==> config.mk <==
export PLATFORM = asap7
export DESIGN_NAME = apb_requester
export DESIGN_NICKNAME = d
export VERILOG_FILES = /design/src/rtl/apb_requester.sv
export SDC_FILE = /design/constraint.sdc
export NUM_CORES = 1
export LEC_CHECK = 0
export BUFFER_PORTS_ARGS = -buffer_cell BUFx2_ASAP7_75t_R
export CAP_MARGIN = 20
export CORE_ASPECT_RATIO = 1.5
export CORE_MARGIN = 0.5
export CORE_UTILIZATION = 30
export CORNER = BC
export CTS_CLUSTER_DIAMETER = 5
export DETAILED_ROUTE_END_ITERATION = 16
export SLEW_MARGIN = 20
export SYNTH_ARGS = -nofsm -noshare
export SYNTH_HDL_FRONTEND = slang
export SYNTH_SLANG_ARGS = --single-unit
==> constraint.sdc <==
# times in ps, capacitances in fF
create_clock -name PCLK -period 210 [get_ports PCLK]
set_input_delay 42 -clock PCLK [delete_from_list [all_inputs] [get_ports PCLK]]
set_output_delay 42 -clock PCLK [all_outputs]
set_load 5 [all_outputs]
==> src/rtl/apb_requester.sv <==
// APB requester: turns single-beat valid/ready commands into APB SETUP/ACCESS
// transfers and returns read data or a timeout error on a one-cycle strobe.
module apb_requester #(
    parameter int ADDR_W  = 32,
    parameter int DATA_W  = 32,
    parameter int TIMEOUT = 16
) (
    input  logic              PCLK,
    input  logic              PRESETn,
    input  logic              cmd_valid,
    output logic              cmd_ready,
    input  logic              cmd_write,
    input  logic [ADDR_W-1:0] cmd_addr,
    input  logic [DATA_W-1:0] cmd_wdata,
    output logic              rsp_valid,
    output logic [DATA_W-1:0] rsp_rdata,
    output logic              rsp_err,
    output logic              PSEL,
    output logic              PENABLE,
    output logic              PWRITE,
    output logic [ADDR_W-1:0] PADDR,
    output logic [DATA_W-1:0] PWDATA,
    input  logic [DATA_W-1:0] PRDATA,
    input  logic              PREADY
);

    typedef enum logic [1:0] {IDLE, SETUP, ACCESS, RESP} state_t;

    localparam logic [7:0] TMO_LAST = 8'(TIMEOUT - 1);

    state_t            state, state_nxt;
    logic [7:0]        tmo_cnt, tmo_cnt_nxt;
    logic              psel_nxt, penable_nxt, pwrite_nxt;
    logic [ADDR_W-1:0] paddr_nxt;
    logic [DATA_W-1:0] pwdata_nxt;
    logic              rsp_valid_nxt, rsp_err_nxt;
    logic [DATA_W-1:0] rsp_rdata_nxt;

    always_ff @(posedge PCLK or negedge PRESETn) begin
        if (!PRESETn) begin
            state     <= IDLE;
            tmo_cnt   <= '0;
            PSEL      <= 1'b0;
            PENABLE   <= 1'b0;
            PWRITE    <= 1'b0;
            PADDR     <= '0;
            PWDATA    <= '0;
            rsp_valid <= 1'b0;
            rsp_rdata <= '0;
            rsp_err   <= 1'b0;
        end else begin
            state     <= state_nxt;
            tmo_cnt   <= tmo_cnt_nxt;
            PSEL      <= psel_nxt;
            PENABLE   <= penable_nxt;
            PWRITE    <= pwrite_nxt;
            PADDR     <= paddr_nxt;
            PWDATA    <= pwdata_nxt;
            rsp_valid <= rsp_valid_nxt;
            rsp_rdata <= rsp_rdata_nxt;
            rsp_err   <= rsp_err_nxt;
        end
    end

    // The response strobe defaults low so it lasts exactly the RESP cycle.
    always_comb begin
        state_nxt     = state;
        tmo_cnt_nxt   = tmo_cnt;
        psel_nxt      = PSEL;
        penable_nxt   = PENABLE;
        pwrite_nxt    = PWRITE;
        paddr_nxt     = PADDR;
        pwdata_nxt    = PWDATA;
        rsp_valid_nxt = 1'b0;
        rsp_rdata_nxt = rsp_rdata;
        rsp_err_nxt   = rsp_err;
        cmd_ready     = 1'b0;

        case (state)
            IDLE: begin
                cmd_ready = 1'b1;
                if (cmd_valid) begin
                    pwrite_nxt  = cmd_write;
                    paddr_nxt   = cmd_addr;
                    pwdata_nxt  = cmd_wdata;
                    psel_nxt    = 1'b1;
                    penable_nxt = 1'b0;
                    state_nxt   = SETUP;
                end
            end
            SETUP: begin
                penable_nxt = 1'b1;
                tmo_cnt_nxt = '0;
                state_nxt   = ACCESS;
            end
            ACCESS: begin
                // PREADY takes priority over a timeout firing in the same cycle.
                if (PREADY) begin
                    rsp_rdata_nxt = PWRITE ? '0 : PRDATA;
                    rsp_err_nxt   = 1'b0;
                    rsp_valid_nxt = 1'b1;
                    psel_nxt      = 1'b0;
                    penable_nxt   = 1'b0;
                    state_nxt     = RESP;
                end else if (tmo_cnt == TMO_LAST) begin
                    rsp_rdata_nxt = '0;
                    rsp_err_nxt   = 1'b1;
                    rsp_valid_nxt = 1'b1;
                    psel_nxt      = 1'b0;
                    penable_nxt   = 1'b0;
                    state_nxt     = RESP;
                end else begin
                    tmo_cnt_nxt = tmo_cnt + 8'd1;
                end
            end
            RESP: begin
                pwrite_nxt = 1'b0;
                state_nxt  = IDLE;
            end
            default: state_nxt = IDLE;
        endcase
    end

endmodule

==> impl_results.md, run 1 <==
* Status: finished, final reports clean
* Initial Util at 0.306
* Dpl hpwl at roughly 1100 um
* WL M2 at 543 um
* Synthesized cell area at 69.2 um^2
* Final Setup Violations at 0
* Clock Power Share at 0.110
* I/O Buffers at 202
* Layout Nets at 898
* Mean Syn Cell Area at between 0.15 and 0.2 um^2
* Synth Flop Type: DFFASRHQNx1
* M4 WL post-DR at 149 um
* WL/cell at around 1.6 um
* First-pass GRT wire length at 2410 um
* Post-Route WL at 1500 um
* Grt ovf at 0
* Post-synth ARST share at 1.00
* MaxCap Viol Count at 0
* RSZ-0062 raised after global routing: no
* CTS Root Cell: BUFx4
* Vias at approximately 5200
* Peak VDD IR at 6.93 mV
* Setup Skew at 4.79 ps
* Final WS setup at 8.06 ps
* Count of cell types in the netlist at 26
* Endpoints failing hold at 0
* CP Data Arrival Time at 160 ps
* Net Sw Frac at 0.420
* Cell Pwr Density at 39500 nW/um^2
* Tot GR Track Use at 0.0721
* Chip Height at around 20 um
* Worst hold path class: primary input to async pin
* RD Place Congestion at 0.537
* Clock Path Buffers at 2
* Tcrit/Tclk final at 0.962
* Routed vias/inst at 5.52
* Final slew viol count at 0
* Pre-CTS setup slack at 17.9 ps
* Placed Cells at 887
* Ports at 203
* Worst-skew pair later-pin latency at 52 ps
* Largest net degree at the start of global routing at just under 60
* CP Launch Point: state[1]
* Comb pwr share at 0.530
* Cell Rows at 68
* Utilization after layout at 0.425
* R2R depth at 4
* CP Capture Type: output pin
* Number of non-filler instances in the completed layout at 937
* Fin Setup TNS at 0 ps
* Share of power burned in registers at 0.360
* Area Overhead vs Synth at 39.0%
* Relative slew slack at 0.605
* Pint at 0.00220 W
* Drt first pass iters at 3
* Number of global-route vias before repair at 5107
* Antenna diode count at 0
* WP data required at between 150 and 200 ps
* CTS tree: done
* Post-synth top cells: DFFASRHQNx1, INVx1, AND2x2, AO21x1, AO22x1
* F_max at 4950 MHz
* DRT iter0 DRCs at 83
* Post-CTS sizing at 0
* Die W at 13.4 um
* Drc violations at 0
* Register area share after synthesis at 0.608
* Warnings from Yosys at 1
* Max FO, Critical Path at 9
* Clk sink count at roughly 110
* Tot Pwr at roughly 0.0038 W
* Worst-Margin Slew at 126 ps
* Top cells by area, synth: DFFASRHQNx1, AND2x2, AO21x1, INVx1, AO22x1
* Cells after Synth at 452
* CTS clock-pin slew for the worst setup and hold paths at 23 ps
* Die ar. at 262 um^2
* Pleak at slightly above 40 nW
* Layout cell share with drive strength beyond 1 at 0.429
* Count leader, synth: DFFASRHQNx1
* Startpoint of the worst register-to-register path: tmo_cnt[2]
* Tmin final at 202 ps
* Portion of synthesized cell area occupied by the leading cell type at 0.608
* Core ar. at 226 um^2
* H-tree Lvls at 3
* Post-synthesis register bit count at between 100 and 150
* Kind of critical path: register to output pin
* Antenna-violating nets left at 0
* Dominant cell type by area after synthesis: DFFASRHQNx1
* Sw power at 0.00159 W
* M3 Wirelength at between 700 and 800 um
* CP Launch Type: register
* Num CTS Buffers at 9
-- final timing paths --
path                            endpoint  slack, ps
max in group asynchronous      PWDATA[6]        153
min                        rsp_rdata[13]         11
min in group PCLK              PADDR[30]         12
max reg2reg                   tmo_cnt[5]         14
max                            cmd_ready          8
min reg2reg                   tmo_cnt[4]         44
-- state kept, by name (all words and copies together), names as in the netlist --
name	count
state	2
PWRITE	1
PSEL	1
rsp_err	1
PADDR	32
PWDATA	32
rsp_rdata	32
PENABLE	1
rsp_valid	1
tmo_cnt	8
-- cells in the final DEF (no fill, tap or decap), types with 3 or more instances in the layout --
master,instances
TIEHIx1,111
OA211x2,6
OAI21x1,6
AND2x2,67
OR4x1,3
BUFx2,240
AND3x1,4
DFFASRHQNx1,111
BUFx6f,5
NAND2x1,3
AO21x1,67
BUFx4,9
OR2x2,4
BUFx3,6
INVx1,109
AO22x1,33
-- critical path: stages (launching register included) --
cell and delay [ps]:
DFFASRHQNx1 46, BUFx3 22, AND2x2 20, BUFx2 20
-- per-stage QoR --
| step | area [um^2] | hold slack (ps) |
|---|---|---|
| after floorplan | 74.0 | 25.1 |
| after global placement | 92.0 | 41.8 |
| after detailed placement | 92.0 | 42.9 |
| after CTS | 96.0 | 1.29 |
| after global routing | 96.2 | 7.03 |
| final | 96.2 | 11.2 |
-- cells by family after synthesis --
family	share of synthesized area
buffers and inverters	0.0959
AOI/OAI and AO/OA	0.176
and+or+nand+nor	0.115
DFF	0.608
xor gates and xnor gates	0.00464
other	0.000633
-- cell type report --
class,instances,area (um^2)
Clock buffer,13,1.37
Clock inverter,2,0.190
Fill cell,1163,130
Inverter,109,4.77
Multi-Input combinational cell,207,20.4
Sequential cell,111,42.1
Tap cell,136,3.97
Tie cell,111,4.86
Timing Repair Buffer,248,18.5
-- metal layers --
metal | share of wire | vias up | GRT usage
M6 | 0 | 0 | 0
M3 | 0.49 | 307 | 0.147
M4 | 0.099 | 117 | 0.0341
M1 | - | 1979 | -
M5 | 0.051 | 0 | 0.0266
M7 | 0 | - | 0
M2 | 0.36 | 2765 | 0.147
-- what timing repair did --
item	4_1_cts	5_1_grt
setup buffers	0	0
setup endpoints to repair	0	0
hold buffers	33	2
endpoints found under the hold margin	33	8
-- power groups by stage --
| stage | Sequential (W) | Combinational (W) | Clock, W |
|---|---|---|---|
| floorplan | 0.00138 | 0.00147 | 0 |
| global route | 0.00138 | 0.00210 | 0.000449 |
| CTS | 0.00137 | 0.00203 | 0.000429 |
| global placement | 0.00139 | 0.00200 | 0 |
| detailed placement | 0.00139 | 0.00201 | 0 |
| finish | 0.00137 | 0.00201 | 0.000416 |
Power figures use the tool's default switching activity.
==> inputs of run 2 (changes only) <==
--- a/config.mk
+++ b/config.mk
@@ -9,10 +9,11 @@
 export CAP_MARGIN = 20
 export CORE_ASPECT_RATIO = 1.5
 export CORE_MARGIN = 0.5
-export CORE_UTILIZATION = 30
+export CORE_UTILIZATION = 51
 export CORNER = BC
 export CTS_CLUSTER_DIAMETER = 5
 export DETAILED_ROUTE_END_ITERATION = 16
+export PLACE_DENSITY = 0.82
 export SLEW_MARGIN = 20
 export SYNTH_ARGS = -nofsm -noshare
 export SYNTH_HDL_FRONTEND = slang
==> run 2 against run 1 <==
Effect of this change:
- maximum frequency fell by 0.84%
- global-route usage up 3.7 points
- design area shrank 1.9%
- first-iteration DRC count is 69% higher
- power decreased by 0.37%
- utilization increased by 29 points
- clock power fell by 5.5%
==> impl_results.md, run 2 (synthesis results as in run 1) <==
* Status: finished, final reports clean
* WL M2 at 450 um (-17%)
* Tmin final at 204 ps (+1.70 ps)
* CTS tree: done
* Dpl hpwl at 1130 um (+2.5%)
* Setup Skew at 3.88 ps (-0.906 ps)
* MaxCap Viol Count at 0 (unchanged)
* Cell Rows at 52 (-24%)
* Die W at 10.5 um (-22%)
* Relative slew slack at 0.582 (-0.0231)
* Worst-skew pair later-pin latency at 49 ps (-2 ps)
* CTS Root Cell: BUFx4
* FILL cells at 670 (-42%)
* Top flop regs: PADDR (32), PWDATA (32), rsp_rdata (32)
* Peak VDD IR at 9.80 mV (+42%)
* Layout cell share with drive strength beyond 1 at 0.422 (-0.00721)
* Post CTS Setup Buffer Count at 0 (unchanged)
* I/O Buffers at 202 (unchanged)
* Antenna-violating nets left at 0 (unchanged)
* Chip Height at 15.3 um (-22%)
* Antenna diode count at 0 (unchanged)
* Max FO, Critical Path at 8 (-1)
* Commonest non-fill, non-tap cell in the layout: BUFx2
* Fin Setup TNS at 0 ps (unchanged)
* Grt ovf at 0 (unchanged)
* Number of global-route vias before repair at 5045 (-1.2%)
* Pleak at 40.2 nW (-1.2%)
* Initial Util at 0.521 (+0.215)
* Final Setup Violations at 0 (unchanged)
* Vias at 5241 (+1.4%)
* WL/cell at 1.61 um (+0.72%)
* Layout Nets at 888 (-1.1%)
* Placed Instance Area at 91.2 um^2 (-0.95%)
* Worst hold path class: primary input to register
* H-tree Lvls at 3 (unchanged)
* First-pass GRT wire length at 2260 um (-6.5%)
* Drc violations at 0 (unchanged)
* Die ar. at 160 um^2 (-39%)
* Clock Path Buffers at 2 (unchanged)
* Post-CTS sizing at 0 (unchanged)
* M4 WL post-DR at 197 um (+32%)
* Cell Pwr Density at 40100 nW/um^2 (+1.5%)
* Kind of critical path: register to output pin
* Core ar. at 133 um^2 (-41%)
* M3 Wirelength at 712 um (-2.7%)
* Design Area, Final at 94.3 um^2 (-1.9%)
* Endpoints failing hold at 0 (unchanged)
* Area Overhead vs Synth at 36.4%
* CP Data Arrival Time at 162 ps (+2 ps)
* Num CTS Buffers at 9 (unchanged)
* Commonest non-fill, non-tap cells in the layout: BUFx2, DFFASRHQNx1, TIEHIx1
* Tot GR Track Use at 0.109 (+0.0371)
* CTS clock-pin slew for the worst setup and hold paths at 23 ps (about the same)
* DRT iter0 DRCs at 140 (+69%)
* Tcrit/Tclk final at 0.970 (+0.00811)
* Drt first pass iters at 4 (+1)
* WP data required at 168 ps (about the same)
* CP Capture Type: output pin
* RSZ-0062 raised after global routing: no
* F_max at 4910 MHz (-0.84%)
* Ports at 203 (unchanged)
* RD Place Congestion at 0.589 (+9.7%)
* Clk sink count at 111 (unchanged)
* Worst-Margin Slew at 134 ps (+7.38 ps)
* Routed vias/inst at 5.86 (+6.2%)
* Final slew viol count at 0 (unchanged)
* CP Launch Type: register
* Post-Route WL at 1450 um (-3.8%)
* Largest net degree at the start of global routing at 70 (+21%)
[run 2: area by class of cell]
type                            instances  area, um^2  share of cell area
Inverter                              109        4.77              0.0505
Multi-Input combinational cell        207        20.4               0.216
Sequential cell                       111        42.1               0.446
Clock inverter                          5       0.408             0.00433
Tie cell                              111        4.86              0.0515
Tap cell                              104        3.03              0.0321
Clock buffer                           10        1.09              0.0116
Timing Repair Buffer                  238        17.7               0.188
[run 2: power by group]
| group | switching, W | leakage [nW] | internal, W |
|---|---|---|---|
| Clock | 0.000254 | 1.13 | 0.000139 |
| Combinational | 0.00123 | 26.6 | 0.000791 |
| Sequential | 0.000115 | 12.5 | 0.00125 |
| Total | 0.00160 | 40.2 | 0.00218 |
[run 2: metal layers]
metal / up-vias / track usage / part of all wire
M2: 2735 / 0.222 / 0.31
M4: 101 / 0.0486 / 0.14
M6: 0 / 0 / 0
M1: 1959 / - / -
M3: 446 / 0.224 / 0.49
M5: 0 / 0.0436 / 0.057
M7: - / 0 / 0
[run 2: per-stage QoR]
step / utilization / power (W) / hold slack, ps / worst slack, ps / instances
global placement: 0.687 / 0.00337 / 41.7 / 25.2 / 857
detailed placement: 0.687 / 0.00340 / 42.7 / 19.9 / 857
global route: 0.711 / 0.00389 / 0.123 / 0.898 / 895
finish: 0.711 / 0.00378 / 2.23 / 6.36 / 895
CTS: 0.699 / 0.00378 / 0.392 / 5.78 / 873
floorplan: - / 0.00285 / 25.1 / 20.2 / 562
[run 2: final timing paths]
check	cells past startpoint	to	slack (ps)	startpoint
max	3	cmd_ready	6	state[1]
min	2	rsp_rdata[0]	2	PRDATA[0]
max reg2reg	5	PENABLE	14	tmo_cnt[5]
min reg2reg	1	tmo_cnt[4]	43	tmo_cnt[4]
max in group asynchronous	3	rsp_rdata[5]	120	PRESETn
min in group asynchronous	2	PWDATA[15]	7	PRESETn
[run 2: critical path: stages, from the launching register on]
cell         delay [ps]
DFFASRHQNx1          50
BUFx3                22
AND2x2               19
BUFx2                20
[run 2: timing repair]
| item | in CTS | in global routing |
|---|---|---|
| setup endpoints to repair | 0 | 0 |
| endpoints found under the hold margin | 16 | 22 |
| hold buffers | 1 | 22 |
